===== config.mk =====
export PLATFORM = ihp-sg13g2
export DESIGN_NAME = accum_mem_arbiter
export DESIGN_NICKNAME = d
export VERILOG_FILES = /design/src/rtl/accum_mem_arbiter_pkg.sv /design/src/rtl/arb_owner_fifo.sv /design/src/rtl/accum_mem_arbiter.sv
export SDC_FILE = /design/constraint.sdc
export NUM_CORES = 1
export LEC_CHECK = 0
export BUFFER_PORTS_ARGS = -buffer_cell sg13g2_buf_2
export CORE_MARGIN = 25
export CORE_UTILIZATION = 35
export CTS_BUF_LIST = sg13g2_buf_8
export CTS_CLUSTER_DIAMETER = 80
export DETAILED_ROUTE_END_ITERATION = 6
export GPL_ROUTABILITY_DRIVEN = 1
export PLACE_DENSITY = 0.9
export REMOVE_ABC_BUFFERS = 1
export SYNTH_ARGS = -nofsm -noshare
export SYNTH_HDL_FRONTEND = slang
export SYNTH_SLANG_ARGS = --single-unit
export TNS_END_PERCENT = 5

===== constraint.sdc =====
create_clock -name clk -period 2.2 [get_ports clk]
set_clock_uncertainty 0.15 [all_clocks]
set_input_delay 0.33 -clock clk [delete_from_list [all_inputs] [get_ports clk]]
set_output_delay 0.33 -clock clk [all_outputs]
set_load 0.02 [all_outputs]

===== src/rtl/accum_mem_arbiter_pkg.sv =====
`default_nettype none
// ============================================================================
// accum_mem_arbiter_pkg : owner IDs, request types and grant helper
// Revision: 1.0
// ============================================================================
package accum_mem_arbiter_pkg;

  localparam logic OWNER_P   = 1'b0;
  localparam logic OWNER_X   = 1'b1;
  localparam logic REQ_READ  = 1'b0;
  localparam logic REQ_WRITE = 1'b1;

  // Contended cycles follow prio; otherwise the sole valid requester wins.
  function automatic logic pick_owner(input logic p_val, input logic x_val,
                                      input logic prio);
    return (p_val && x_val) ? prio : (x_val ? OWNER_X : OWNER_P);
  endfunction

endpackage
`default_nettype wire


===== src/rtl/arb_owner_fifo.sv =====
`default_nettype none
// ============================================================================
// arb_owner_fifo : in-order 1-bit owner tracking FIFO for in-flight requests
// Revision: 1.0
// ============================================================================
module arb_owner_fifo #(
  parameter int DEPTH = 4
) (
  input  logic clk,
  input  logic rst,
  input  logic i_push,
  input  logic i_push_id,
  input  logic i_pop,
  output logic o_head,
  output logic o_full,
  output logic o_empty
);

  localparam int AW = $clog2(DEPTH);
  localparam int CW = AW + 1;

  logic [DEPTH-1:0] r_mem;
  logic [AW-1:0]    r_head;
  logic [AW-1:0]    r_tail;
  logic [CW-1:0]    r_count;
  logic             w_push_ok;
  logic             w_pop_ok;

  assign o_full    = (r_count == CW'(DEPTH));
  assign o_empty   = (r_count == '0);
  assign o_head    = r_mem[r_head];
  assign w_push_ok = i_push && !o_full;
  assign w_pop_ok  = i_pop && !o_empty;

  // DEPTH is a power of two, so pointers wrap by natural overflow.
  always_ff @(posedge clk) begin
    if (rst) begin
      r_mem   <= '0;
      r_head  <= '0;
      r_tail  <= '0;
      r_count <= '0;
    end else begin
      if (w_push_ok) begin
        r_mem[r_tail] <= i_push_id;
        r_tail        <= r_tail + AW'(1);
      end
      if (w_pop_ok) begin
        r_head <= r_head + AW'(1);
      end
      case ({w_push_ok, w_pop_ok})
        2'b10:   r_count <= r_count + CW'(1);
        2'b01:   r_count <= r_count - CW'(1);
        default: r_count <= r_count;
      endcase
    end
  end

endmodule
`default_nettype wire


===== src/rtl/accum_mem_arbiter.sv =====
`default_nettype none
// ============================================================================
// accum_mem_arbiter : round-robin share of one memory port between P and X
// Revision: 1.0
// ============================================================================
module accum_mem_arbiter
  import accum_mem_arbiter_pkg::*;
#(
  parameter int MAX_OUT = 4,
  parameter int DATA_W  = 32
) (
  input  logic              clk,
  input  logic              rst,
  input  logic              p_req_val,
  output logic              p_req_rdy,
  input  logic              p_req_type,
  input  logic [DATA_W-1:0] p_req_addr,
  input  logic [DATA_W-1:0] p_req_data,
  output logic              p_resp_val,
  input  logic              p_resp_rdy,
  output logic [DATA_W-1:0] p_resp_data,
  input  logic              x_req_val,
  output logic              x_req_rdy,
  input  logic              x_req_type,
  input  logic [DATA_W-1:0] x_req_addr,
  input  logic [DATA_W-1:0] x_req_data,
  output logic              x_resp_val,
  input  logic              x_resp_rdy,
  output logic [DATA_W-1:0] x_resp_data,
  output logic              memreq_val,
  input  logic              memreq_rdy,
  output logic              memreq_type,
  output logic [DATA_W-1:0] memreq_addr,
  output logic [DATA_W-1:0] memreq_data,
  input  logic              memresp_val,
  output logic              memresp_rdy,
  input  logic [DATA_W-1:0] memresp_data
);

  logic r_prio;
  logic w_full;
  logic w_empty;
  logic w_head;
  logic w_can_req;
  logic w_winner;
  logic w_push;
  logic w_has_owner;
  logic w_pop;

  // Gating on the registered full flag keeps req_rdy independent of resp_rdy.
  assign w_can_req = !rst && !w_full;
  assign w_winner  = pick_owner(p_req_val, x_req_val, r_prio);
  assign memreq_val  = w_can_req && (p_req_val || x_req_val);
  assign memreq_type = memreq_val && ((w_winner == OWNER_X) ? x_req_type : p_req_type);
  assign memreq_addr = !memreq_val ? '0 : ((w_winner == OWNER_X) ? x_req_addr : p_req_addr);
  assign memreq_data = !memreq_val ? '0 : ((w_winner == OWNER_X) ? x_req_data : p_req_data);
  assign p_req_rdy   = memreq_val && (w_winner == OWNER_P) && memreq_rdy;
  assign x_req_rdy   = memreq_val && (w_winner == OWNER_X) && memreq_rdy;
  assign w_push      = memreq_val && memreq_rdy;

  // With nothing outstanding, a memory response is held off rather than routed.
  assign w_has_owner = !rst && !w_empty;
  assign p_resp_val  = w_has_owner && (w_head == OWNER_P) && memresp_val;
  assign x_resp_val  = w_has_owner && (w_head == OWNER_X) && memresp_val;
  assign memresp_rdy = w_has_owner && ((w_head == OWNER_X) ? x_resp_rdy : p_resp_rdy);
  assign p_resp_data = rst ? '0 : memresp_data;
  assign x_resp_data = rst ? '0 : memresp_data;
  assign w_pop       = memresp_val && memresp_rdy;

  always_ff @(posedge clk) begin
    if (rst) begin
      r_prio <= OWNER_P;
    end else if (w_push) begin
      r_prio <= ~w_winner;
    end
  end

  arb_owner_fifo #(
    .DEPTH (MAX_OUT)
  ) u_owner_fifo (
    .clk       (clk),
    .rst       (rst),
    .i_push    (w_push),
    .i_push_id (w_winner),
    .i_pop     (w_pop),
    .o_head    (w_head),
    .o_full    (w_full),
    .o_empty   (w_empty)
  );

endmodule
`default_nettype wire

## Word level (Yosys, flattened, before mapping)

Cells that the tools add are included.

| operators by class | value |
|---|---|
| reductions and logical operators | 25 |
| bitwise logic cells | 2 |
| order comparisons | 3 |
| add/subtract/negate cells | 4 |
| equality and inequality tests | 3 |
| multiplexer cells | 15 |

Operator list:

| cell | number |
|---|---|
| $mux W32 | 5 |
| $logic_and A1 B1 Y1 | 19 |
| $lt A2 B3 Y1 const B | 2 |
| $mux W1 | 6 |
| $pmux W3 S2 | 1 |
| $add A2 B1 Y2 const B | 2 |
| $bwmux W4 | 1 |
| $add A3 B1 Y3 const B | 1 |
| $eq A3 B3 Y1 const B | 1 |
| $logic_not A1 Y1 | 3 |
| $logic_not A3 Y1 | 1 |
| $sub A3 B1 Y3 const B | 1 |
| $bmux W1 S2 | 1 |
| $demux W1 S2 | 1 |
| $eq A2 B1 Y1 const B | 1 |
| $eq A2 B2 Y1 const B | 1 |
| $ge A2 B1 Y1 const B | 1 |
| $not A1 Y1 | 2 |
| $reduce_bool A2 Y1 | 1 |
| $logic_or A1 B1 Y1 | 1 |

| word-level totals | value |
|---|---|
| bits in registers | 12 |
| output and inout port bits | 135 |
| word-level logic and storage cells | 57 |

## Depth between registers and ports, before layout

Gate-level depths: netlist of run 1.

| logic depth | value |
|---|---|
| word-level depth | 8 |
| mapped depth | 8 |
| gate-level depth less buffers | 5 |

## Modules after synthesis

From an unflattened synthesis of run 1, not the netlist that was laid out.

| second synthesis, totals | value |
|---|---|
| cells, all modules | 389 |
| area total of the unflattened synthesis | 4644.9 µm² |

Modules (own cells, without submodules):

| module | area an instance (µm²) | instances | cells each |
|---|---|---|---|
| accum_mem_arbiter | 3487.3 | 1 | 320 |
| arb_owner_fifo | 1157.6 | 1 | 69 |

## Least setup slack after synthesis of run 1

No wires, ideal clock.

| timing path | value |
|---|---|
| path type | input-to-output |
| start | input port x_req_val |
| end | output port memreq_addr[12] |
| required time | 1.720 ns |
| stages | 7 |
| buffers on the path | 2 |
| arrival | 1.146 ns |
| slack | 0.574 ns |
| cell sequence | inv_1 a221oi_1 nor2b_1 buf_2 buf_2 a22oi_1 inv_1 |

| between the ends | value |
|---|---|
| longest elaborated chain between the ends | 4 |

Ends and longest elaborated chain:

| what | line | source |
|---|---|---|
| start, declared | accum_mem_arbiter.sv:22 | `input logic x_req_val,` |
| $mux W1 / $logic_and A1 B1 Y1 (equally long branches) | accum_mem_arbiter_pkg.sv:16 | `return (p_val && x_val) ? prio : (x_val ? OWNER_X : OWNER_P);` |
| $mux W1 | accum_mem_arbiter_pkg.sv:16 |  |
| $mux W32 | accum_mem_arbiter.sv:55 | `assign memreq_addr = !memreq_val ? '0 : ((w_winner == OWNER_X) ? x_req_addr : p_req_addr);` |
| $mux W32 (*) | accum_mem_arbiter.sv:55 |  |
| end, declared | accum_mem_arbiter.sv:33 | `output logic [DATA_W-1:0] memreq_addr,` |

Every way passes the cells marked *; elsewhere a longest branch is shown, timed or not.

## Worst setup path in the final report of run 1

| timing path | value |
|---|---|
| start | register u_owner_fifo.r_count[0] |
| end | output port memreq_data[1] |

| between the ends | value |
|---|---|
| longest elaborated chain between the ends | 5 |

Ends and longest elaborated chain:

| what | line | source |
|---|---|---|
| start, declared | arb_owner_fifo.sv:25 | `logic [CW-1:0] r_count;` |
| start signal, assigned | arb_owner_fifo.sv:51 | `2'b10: r_count <= r_count + CW'(1);` |
| start signal, assigned | arb_owner_fifo.sv:52 | `2'b01: r_count <= r_count - CW'(1);` |
| start signal, assigned | arb_owner_fifo.sv:53 | `default: r_count <= r_count;` |
| $eq A3 B3 Y1 | arb_owner_fifo.sv:29 | `assign o_full = (r_count == CW'(DEPTH));` |
| $logic_not A1 Y1 | accum_mem_arbiter.sv:51 | `assign w_can_req = !rst && !w_full;` |
| $logic_and A1 B1 Y1 | accum_mem_arbiter.sv:51 |  |
| $logic_and A1 B1 Y1 | accum_mem_arbiter.sv:53 | `assign memreq_val = w_can_req && (p_req_val \|\| x_req_val);` |
| $mux W32 | accum_mem_arbiter.sv:56 | `assign memreq_data = !memreq_val ? '0 : ((w_winner == OWNER_X) ? x_req_data : p_req_data);` |
| end, declared | accum_mem_arbiter.sv:34 | `output logic [DATA_W-1:0] memreq_data,` |

No other way between the ends.

==> results of run 1 <==
## worst min-delay path, delay by kind of cell, from the launching register on
family                 cells  cell delay [ns]
buffers and inverters      1             0.04
flip-flops                 1             0.17
AO/OA/AOI/OAI              1             0.07
## final cells by class
type,count,area (um2),share of cell area
timing repair buffer,341,3050,0.521
tie,12,87.1,0.0149
sequential,12,588,0.100
inverter,74,403,0.0689
multi-input combinational,153,1650,0.283
clock buffer,3,70.8,0.0121
## stage by stage
| stage | std cells | TNS (ns) |
|---|---|---|
| after global placement | 591 | 0 |
| after detailed placement | 592 | 0 |
| after global routing | 595 | 0 |
| final | 595 | 0 |
| after floorplan | 251 | -68.42 |
| after CTS | 595 | 0 |
## Yosys cell counts (all sizes together)
library cell,count
dfrbpq,12
nand3,3
xor2,2
and3,1
a21oi,4
xnor2,1
mux2,9
tiehi,1
nand4,5
nor3,3
nor2,8
nand2,3
a221oi,2
nor2b,38
mux4,1
o21ai,1
and2,4
inv,74
a21o,3
a22oi,65
buf,54
## metal layers
layer	routed length, um	vias up
Metal5	4	-
Metal4	852	2
Metal3	9810	133
Metal2	8530	1415
Metal1	-	1538
## flip-flops by register name (all words and copies together), names as in the netlist
name                  cells
u_owner_fifo.r_mem        4
u_owner_fifo.r_count      3
u_owner_fifo.r_head       2
u_owner_fifo.r_tail       2
r_prio                    1
## power by group
part | internal, mW | switching [mW] | total (mW)
clock | 0.101 | 0.0545 | 0.155
sequential | 0.309 | 0.00656 | 0.316
combinational | 0.235 | 0.286 | 0.520
total | 0.645 | 0.347 | 0.991
## cell families after synthesis
| kind of cell | count (synthesis) |
|---|---|
| buffers and inverters | 128 |
| AO/OA/AOI/OAI | 75 |
| AND/OR/NAND/NOR | 65 |
| flip-flops | 12 |
| multiplexers | 10 |
| XOR/XNOR | 3 |
| other | 1 |
## how the worst max path moves through the flow
stage               slack (ns)              end                                 start
detailed placement        0.26   memreq_data[1]                             x_req_val
floorplan                -1.05   memreq_addr[0]                             x_req_val
global route              0.10   memreq_data[2]  u_owner_fifo.r_count[0]$_SDFFE_PP0P_
CTS                       0.25   memreq_data[1]  u_owner_fifo.r_count[0]$_SDFFE_PP0P_
global placement          0.35  memreq_addr[26]                             x_req_val
finish                    0.25   memreq_data[1]  u_owner_fifo.r_count[0]$_SDFFE_PP0P_
==> results.md, run 1 <==
- Combinational family with the most area after synthesis: compound AO/OA/AOI/OAI gates
- CTS root buffer: buf_8
- DR pass1 iterations: 5
- Max rail drop VDD: between 2 and 2.5 mV
- Total power: 0.991 mW
- Die Span Y: between 100 and 150 um
- Simple-Gate Fraction of Synth Area: 0.192
- Max incr delay on CP: ~0.24 ns
- CP endpoint kind: output pin
- Slew HR: 0.890
- Max clock buf depth: 2
- Crit-path slowest cell: dfrbpq_1
- Setup bufs post-CTS: 0
- GRT Residual Overflow: 0
- Final period utilization: 0.887
- Remaining DRCs: 0
- Initial Utilization: 0.363
- Max-fanout violation count: 0
- Synth top area share: 0.230
- Synth unique cells: 24
- Worst endpoint required time: between 1.5 and 2 ns
- Antenna diode count: 0
- Nets: between 700 and 800
- DR vias: 3088
- # setup viols final: 0
- Grt Metal3 use: 0.209
- RSZ-0062 raised after global routing: false
- Layout overhead on the synthesized area: 90.8%
- Most used cell, CP: buf_1
- Seq/Total Area, Yosys: 0.192
- Worst reg2reg path depth: 7
- Post-CTS Hold Fix Bufs: 0
- Synth area leaders: a22oi_1 (23%), dfrbpq_1 (19%), inv_1 (13%), nor2b_1 (11%), buf_1 (9.9%)
- Filler Cells Inserted: about 420
- Largest net degree at the start of global routing: 9
- Die area: between 20000 and 25000 um2
- Cells after Synth: just under 300
- Pwr dens: between 150 and 200 nW/um2
- Inserted Clock Buffers: 3
- Final HPWL DP: 17.8 mm
- Reg-to-reg setup timing slack: slightly above 0.6 ns
- Post-CTS Resized: 0
- Worst r2r dst: u_owner_fifo.r_mem[1]$_SDFFE_PP0P_
- Slew @ Worst Pin: 0.276 ns
- Buffers added on ports: between 300 and 400
- Post-route ant nets: 0
- Vias/cell: between 5 and 6
- Mux contribution to synthesized area: 0.0657
- First-pass GRT wire length: roughly 25 mm
- CTS tree: built
- Slew Viols, Final: 0
- Clock Latency Late Sink: around 0.13 ns
- Hold Crit Depth: 2
- Static Leak: roughly 220 nW
- Core Area: 8450 um2
- Metal2 GRT Util: 0.262
- Post-route cell area: around 5800 um2
- Final WL: 19.2 mm
- Avg Cell Area, Syn: around 10 um2
- Fmax: around 510 MHz
- H-tree depth: 1
- Post-DP Area: just under 6000 um2
- Die width: between 100 and 150 um
- GR Util Metal4: 0.00276
- Place WS: roughly 0.26 ns
- Commonest non-fill, non-tap cell in the layout: buf_2
- Hold WS: between 0.15 and 0.2 ns
- Xor-xnor portion of the synthesized cell area: 0.0142
- Final Hold Viols: 0
- Arrival time worst endpoint: roughly 1.5 ns
- Crit path depth: 10
- Worst Min Path Start: r_prio$_SDFFE_PP0P_
- Crit-path cells: nor2_2, a221oi_1, nor2b_1, buf_8, buf_1, buf_1, buf_1, a22oi_1, inv_1, buf_2
- Overall Global Routing Usage: 0.117
- Synth warn: 1
- Crit path buffers/inverters: 6
- #FFs+latches synth: 12
- Compound-Gate Fraction of Synth Area: 0.267
- Routability congestion estimate: 0.695
- Status: finished clean
- Row cnt: 24
- Core Util, Final: 0.692
- Crit Path Category: flip-flop to output pin
- Worst-path clk slew: ~0.03 ns
- Number of global-route vias before repair: roughly 3.0k
- Final Critical Period: just under 2 ns
- Max-Cap Viols: 0
- IO Pins: 305
- CTS Sinks: 12
- Crit-path max FO: 8
- Layout cell share with drive strength beyond 1: 0.524
- Top delay family on crit path: buffers and inverters
- GRT Max-Usage Layer: Metal2
- Hold crit path type: flip-flop to flip-flop
- DR iter-0 viols: 175
- R2R Path Start: u_owner_fifo.r_count[0]$_SDFFE_PP0P_
- Final WS setup: 0.249 ns
- Worst Hold Path EP: r_prio$_SDFFE_PP0P_
- Initial antenna violation count: 0
- Area leader, netlist: a22oi_1
- Startpoint types: flip-flop
- Synth Cell Area: between 3000 and 4000 um2
- Avg WL per Cell: ~32 um
- Tap Cells: 0
- Most frequent cells in the layout: buf_2 (306), inv_1 (74), a22oi_1 (65), nor2b_1 (38), buf_1 (34)
Note: power is estimated with default switching activity, not from simulation.
==> run 2, diff against run 1 <==
==> constraint.sdc (replaced) <==
create_clock -name clk -period 2.2 [get_ports clk]
set_clock_uncertainty 0.15 [all_clocks]
set_input_delay 0.44 -clock clk [delete_from_list [all_inputs] [get_ports clk]]
set_output_delay 0.44 -clock clk [all_outputs]
set_load 0.02 [all_outputs]
==> run 2 against run 1 <==
  * Sequential power barely moved
  * Count of clock-buffer cells in the layout unchanged
  * Design area rose by 1.4%
  * Sequential share of layout area decreased by 0.14 points
  * Critical path type is now input pin to output pin
  * Highest routed layer is now Metal4
==> results.md, run 2 (synthesized netlist as in run 1, its figures left out) <==
- Status: finished clean (unchanged)
- Hold crit path type: flip-flop to flip-flop (unchanged)
- RSZ-0062 raised after global routing: false (unchanged)
- Avg WL per Cell: 32.1 um (was 32.3 um)
- Final Hold Viols: 0 (unchanged)
- Post-route cell area: 5930 um2 (was 5850 um2)
- Pwr dens: 168 nW/um2 (was 169 nW/um2)
- Vias/cell: 5.16 (was 5.19)
- Antenna diode count: 0 (unchanged)
- DR vias: 3075 (was 3088)
- Slew @ Worst Pin: 0.317 ns (was 0.276 ns)
- Number of global-route vias before repair: 3021 (was 3001)
- Static Leak: 209 nW (was 216 nW)
- Clock Latency Late Sink: 0.12 ns (was 0.13 ns)
- CTS root buffer: buf_8 (unchanged)
- Die area: 20600 um2 (unchanged)
- GRT Max-Usage Layer: Metal2 (unchanged)
- GRT Residual Overflow: 0 (unchanged)
- Layout overhead on the synthesized area: 93.5% (was 90.8%)
- Overall Global Routing Usage: 0.117 (about the same)
- Worst endpoint required time: 1.61 ns (was 1.72 ns)
- Max reg flops: 4 (unchanged)
- Commonest non-fill, non-tap cell in the layout: buf_2 (unchanged)
- # setup viols final: 0 (unchanged)
- Initial Utilization: 0.363 (unchanged)
- Final Critical Period: 2.11 ns (was 1.95 ns)
- DR pass1 iterations: 5 (unchanged)
- Post-route ant nets: 0 (unchanged)
- Max clock buf depth: 2 (unchanged)
- Post-CTS Hold Fix Bufs: 0 (unchanged)
- Registers with the most flip-flops: u_owner_fifo.r_mem: 4 flops, u_owner_fifo.r_count: 3 flops (unchanged)
- Slew HR: 0.873 (was 0.890)
- Grt Metal3 use: 0.207 (was 0.209)
- Largest Register: u_owner_fifo.r_mem (unchanged)
- H-tree depth: 1 (unchanged)
- DR iter-0 viols: 313 (was 175)
- Remaining DRCs: 0 (unchanged)
- Startpoint types: input pin (was flip-flop)
- Routability congestion estimate: 0.684 (was 0.695)
- Tap Cells: 0 (unchanged)
- Initial antenna violation count: 0 (unchanged)
- Total power: 0.997 mW (was 0.991 mW)
- GR Util Metal4: 0.00138 (was 0.00276)
- CTS Sinks: 12 (unchanged)
- Row cnt: 24 (unchanged)
- Nets: 768 (was 767)
- Crit-path max FO: 8 (unchanged)
- Filler Cells Inserted: 431 (was 421)
- Core Area: 8450 um2 (unchanged)
- Fmax: 475 MHz (was 513 MHz)
- Max rail drop VDD: 3.85 mV (was 2.32 mV)
- Die Span Y: 144 um (unchanged)
- Most frequent cells in the layout: buf_2 (310), inv_1 (74), a22oi_1 (65), nor2b_1 (37), buf_1 (27) (was buf_2 (306), inv_1 (74), a22oi_1 (65), nor2b_1 (38), buf_1 (34))
- First-pass GRT wire length: 25.0 mm (was 25.2 mm)
- Crit Path Category: input pin to output pin (was flip-flop to output pin)
- Final HPWL DP: 17.8 mm (about the same)
- Final WL: 19.2 mm (about the same)
- CTS tree: built (unchanged)
- Die width: 144 um (unchanged)
- Layout cell share with drive strength beyond 1: 0.539 (was 0.524)
- Slew Viols, Final: 0 (unchanged)
- Final period utilization: 0.957 (was 0.887)
- Inserted Clock Buffers: 3 (unchanged)
- Post-DP Area: 5860 um2 (was 5780 um2)
- Largest net degree at the start of global routing: 9 (unchanged)
- CP endpoint kind: output pin (unchanged)
- Buffers added on ports: 304 (unchanged)
- Metal2 GRT Util: 0.264 (was 0.262)
- Arrival time worst endpoint: 1.52 ns (was 1.47 ns)
- Max-Cap Viols: 0 (unchanged)
- Max-fanout violation count: 0 (unchanged)
- Worst-path clk slew: 0.03 ns (about the same)
- IO Pins: 305 (unchanged)
==> run 2: power breakdown <==
| part | switching, mW | internal [mW] |
|---|---|---|
| registers | 0.00689 | 0.309 |
| clock network | 0.0489 | 0.100 |
| logic | 0.286 | 0.246 |
==> run 2: cell type report <==
| type | count | area [um2] | area share |
|---|---|---|---|
| repair buffers | 342 | 3130 | 0.527 |
| multi-input cells | 153 | 1660 | 0.280 |
| flip-flops and latches | 12 | 588 | 0.0991 |
| inverters | 74 | 403 | 0.0679 |
| tie cells | 12 | 87.1 | 0.0147 |
| clock buffers | 3 | 70.8 | 0.0119 |
==> run 2: per-layer routing <==
metal	part of all wire	wire length [um]
Metal2	0.44	8520
Metal3	0.51	9680
Metal4	0.050	957
Metal5	0	0
==> run 2: worst paths after layout <==
check / start / to / slack [ns] / cells past startpoint
setup / recovery: x_req_val / memreq_addr[20] / 0.09 / 9
hold / removal: r_prio$_SDFFE_PP0P_ / r_prio$_SDFFE_PP0P_ / 0.18 / 2
setup reg to reg: u_owner_fifo.r_count[0]$_SDFFE_PP0P_ / u_owner_fifo.r_count[2]$_SDFFE_PP0P_ / 0.68 / 7
hold reg to reg: r_prio$_SDFFE_PP0P_ / r_prio$_SDFFE_PP0P_ / 0.18 / 2
==> run 2: repair_timing <==
| item | in CTS | in global routing |
|---|---|---|
| endpoints found under the setup margin | 0 | 1 |
| resized for setup | 0 | 1 |
| setup buffers | 0 | 0 |
==> run 2: stage by stage <==
stage	TNS, ns	std cells	utilization	hold WS [ns]	setup slack, ns
floorplan	-82.74	251	-	0.128	-1.27
global placement	0	593	0.694	0.153	0.137
detailed placement	0	593	0.694	0.171	0.102
CTS	0	596	0.702	0.179	0.102
global route	0	596	0.702	0.204	0.0205
finish	0	596	0.702	0.176	0.0946
==> run 2: critical path, stage by stage <==
cell and delay, ns:
buf_2 0.05, inv_1 0.04, a21oi_1 0.18, and2_1 0.25, buf_2 0.14, buf_1 0.16, a22oi_1 0.09, inv_1 0.05
buf_2 0.11
==> run 3, diff against run 2 <==
==> constraint.sdc (replaced) <==
create_clock -name clk -period 2.2 [get_ports clk]
set_clock_uncertainty 0.15 [all_clocks]
set_input_delay 0.11 -clock clk [delete_from_list [all_inputs] [get_ports clk]]
set_output_delay 0.11 -clock clk [all_outputs]
set_load 0.02 [all_outputs]
==> run 3 against run 2 <==
  * Worst hold slack got worse by 0.13 ns
  * Utilization shrank 1.7 points
  * Sequential power hardly changed
  * Cell count decreased by 1.2%
  * Wire length increased by 0.72%
  * Global-route usage is 0.11 points higher
  * Design area shrank 2.5%
  * Die area unchanged
  * Fmax is 17% higher
  * Clock power increased by 4%
  * Sequential share of layout area grew 0.25 points
  * Total power shrank 1.3%
  * Critical path type is now flip-flop to output pin
  * Largest cell class unchanged
==> results.md, run 3 (synthesized netlist as in run 1, its figures left out) <==
- Setup bufs post-CTS: 0 (unchanged)
- Max clock buf depth: 2 (unchanged)
- Final WS setup: 0.393 ns (was 0.0946 ns)
- Clock Latency Late Sink: 0.13 ns (was 0.12 ns)
- DR pass1 iterations: 4 (was 5)
- Initial antenna violation count: 0 (unchanged)
- DR iter-0 viols: 214 (was 313)
- Crit-path slowest cell: nor2b_1 (was and2_1)
- Die width: 144 um (unchanged)
- Worst reg2reg path depth: 7 (unchanged)
- Number of global-route vias before repair: 3078 (was 3021)
- Post-CTS Hold Fix Bufs: 0 (unchanged)
- Vias/cell: 5.22 (was 5.16)
- CTS tree: built (unchanged)
- Hold crit path type: input pin to flip-flop (was flip-flop to flip-flop)
- RSZ-0062 raised after global routing: false (unchanged)
- Tap Cells: 0 (unchanged)
- Remaining DRCs: 0 (unchanged)
- Largest net degree at the start of global routing: 9 (unchanged)
- CTS root buffer: buf_8 (unchanged)
- Max incr delay on CP: 0.27 ns (was 0.25 ns)
- Top delay family on crit path: buffers and inverters (unchanged)
- Inserted Clock Buffers: 3 (unchanged)
- CP endpoint kind: output pin (unchanged)
- Worst r2r dst: u_owner_fifo.r_count[2]$_SDFFE_PP0P_ (unchanged)
- Static Leak: 214 nW (was 209 nW)
- Final Critical Period: 1.81 ns (was 2.11 ns)
- H-tree depth: 1 (unchanged)
- Layout overhead on the synthesized area: 88.7% (was 93.5%)
- Metal2 GRT Util: 0.262 (was 0.264)
- Final period utilization: 0.821 (was 0.957)
- Crit-path max FO: 8 (unchanged)
- Max rail drop VDD: 1.46 mV (was 3.85 mV)
- Arrival time worst endpoint: 1.55 ns (was 1.52 ns)
- Most used cell, CP: buf_1 (was buf_2)
- Initial Utilization: 0.363 (unchanged)
- Core Util, Final: 0.685 (was 0.702)
- Final WL: 19.3 mm (was 19.2 mm)
- Post-CTS Resized: 0 (unchanged)
- IO Pins: 305 (unchanged)
- Max-fanout violation count: 0 (unchanged)
- Commonest non-fill, non-tap cell in the layout: buf_2 (unchanged)
- Crit Path Category: flip-flop to output pin (was input pin to output pin)
- Largest Register: u_owner_fifo.r_mem (unchanged)
- Post-route ant nets: 0 (unchanged)
- DR vias: 3077 (was 3075)
- Fin Setup TNS: 0 ns (unchanged)
- Place WS: 0.551 ns (was 0.102 ns)
- First-pass GRT wire length: 25.5 mm (was 25.0 mm)
- Core Area: 8450 um2 (unchanged)
- Worst Min Path Start: memreq_rdy (was r_prio$_SDFFE_PP0P_)
- Crit-path cells: nor2_2, a221oi_1, nor2b_1, buf_1, buf_1, a22oi_1, inv_1, buf_2 (was buf_2, inv_1, a21oi_1, and2_1, buf_2, buf_1, a22oi_1, inv_1, buf_2)
- Final Hold Viols: 0 (unchanged)
- Most frequent cells in the layout: buf_2 (304), inv_1 (74), a22oi_1 (65), nor2b_1 (38), buf_1 (31) (was buf_2 (310), inv_1 (74), a22oi_1 (65), nor2b_1 (37), buf_1 (27))
- Reg-to-reg setup timing slack: 0.73 ns (was 0.68 ns)
- Fmax: 553 MHz (was 475 MHz)
- Overall Global Routing Usage: 0.118 (was 0.117)
- Routability congestion estimate: 0.719 (was 0.684)
- GR Util Metal4: 0.00712 (was 0.00138)
- Status: finished clean (unchanged)
- GRT Max-Usage Layer: Metal2 (unchanged)
- Final HPWL DP: 17.9 mm (was 17.8 mm)
- Slew @ Worst Pin: 0.301 ns (was 0.317 ns)
- Avg WL per Cell: 32.8 um (was 32.1 um)
- Worst endpoint required time: 1.94 ns (was 1.61 ns)
- Filler Cells Inserted: 437 (was 431)
- CTS Sinks: 12 (unchanged)
- Antenna diode count: 0 (unchanged)
- Crit path buffers/inverters: 4 (was 6)
- Startpoint types: flip-flop (was input pin)
- Worst Hold Path EP: r_prio$_SDFFE_PP0P_ (unchanged)
- Crit path depth: 8 (was 9)
- Layout cell share with drive strength beyond 1: 0.525 (was 0.539)
- Inst Count DP: 586 (was 593)
- Grt Metal3 use: 0.208 (was 0.207)
- Nets: 761 (was 768)
- Buffers added on ports: 304 (unchanged)
- Hold Crit Depth: 2 (unchanged)
- Max reg flops: 4 (unchanged)
- GRT Residual Overflow: 0 (unchanged)
- Pwr dens: 170 nW/um2 (was 168 nW/um2)
- Slew Viols, Final: 0 (unchanged)
- Non-filler instance count after layout: 589 (was 596)
- R2R Path Start: u_owner_fifo.r_count[0]$_SDFFE_PP0P_ (unchanged)
- Row cnt: 24 (unchanged)
- Die area: 20600 um2 (unchanged)
- # setup viols final: 0 (unchanged)
- Die Span Y: 144 um (unchanged)
- Max-Cap Viols: 0 (unchanged)
- Slew HR: 0.880 (was 0.873)
- Worst-path clk slew: 0.03 ns (about the same)
- Registers with the most flip-flops: u_owner_fifo.r_mem: 4 flops, u_owner_fifo.r_count: 3 flops (unchanged)
==> run 3: worst max path at each step <==
stage                                          from             end  slack (ns)
2_1_floorplan  u_owner_fifo.r_count[0]$_SDFFE_PP0P_  memreq_addr[0]       -0.72
3_3_place_gp   u_owner_fifo.r_count[0]$_SDFFE_PP0P_  memreq_data[0]        0.63
3_5_place_dp   u_owner_fifo.r_count[0]$_SDFFE_PP0P_  memreq_data[5]        0.55
4_1_cts        u_owner_fifo.r_count[0]$_SDFFE_PP0P_  memreq_data[5]        0.40
5_1_grt        u_owner_fifo.r_count[0]$_SDFFE_PP0P_  memreq_data[5]        0.26
6_report       u_owner_fifo.r_count[0]$_SDFFE_PP0P_  memreq_data[5]        0.39
==> run 3: layout make-up <==
| class | instances | area (um2) | share of cell area |
|---|---|---|---|
| Clock buffer | 3 | 70.8 | 0.0122 |
| Inverter | 74 | 403 | 0.0696 |
| Multi-Input combinational cell | 153 | 1650 | 0.286 |
| Sequential cell | 12 | 588 | 0.102 |
| Tie cell | 12 | 87.1 | 0.0151 |
| Timing Repair Buffer | 335 | 2980 | 0.516 |
==> run 3: metrics by stage <==
step	hold slack (ns)	total power, mW	instance area [um2]
floorplan	0.0127	0.548	2730
global placement	0.150	0.814	5720
detailed placement	0.167	0.827	5720
CTS	0.0462	0.984	5790
global route	0.0657	1.03	5790
finish	0.0488	0.985	5790
==> run 3: power by group <==
| group | switching, mW | internal, mW | total (mW) |
|---|---|---|---|
| logic | 0.284 | 0.229 | 0.513 |
| clock network | 0.0547 | 0.101 | 0.155 |
| registers | 0.00657 | 0.309 | 0.316 |
| total | 0.345 | 0.639 | 0.985 |
==> run 3: routing by layer <==
layer,vias to the layer above,wire length (um)
Metal1,1527,-
Metal2,1428,8740
Metal3,122,9710
Metal4,0,852
Metal5,-,0
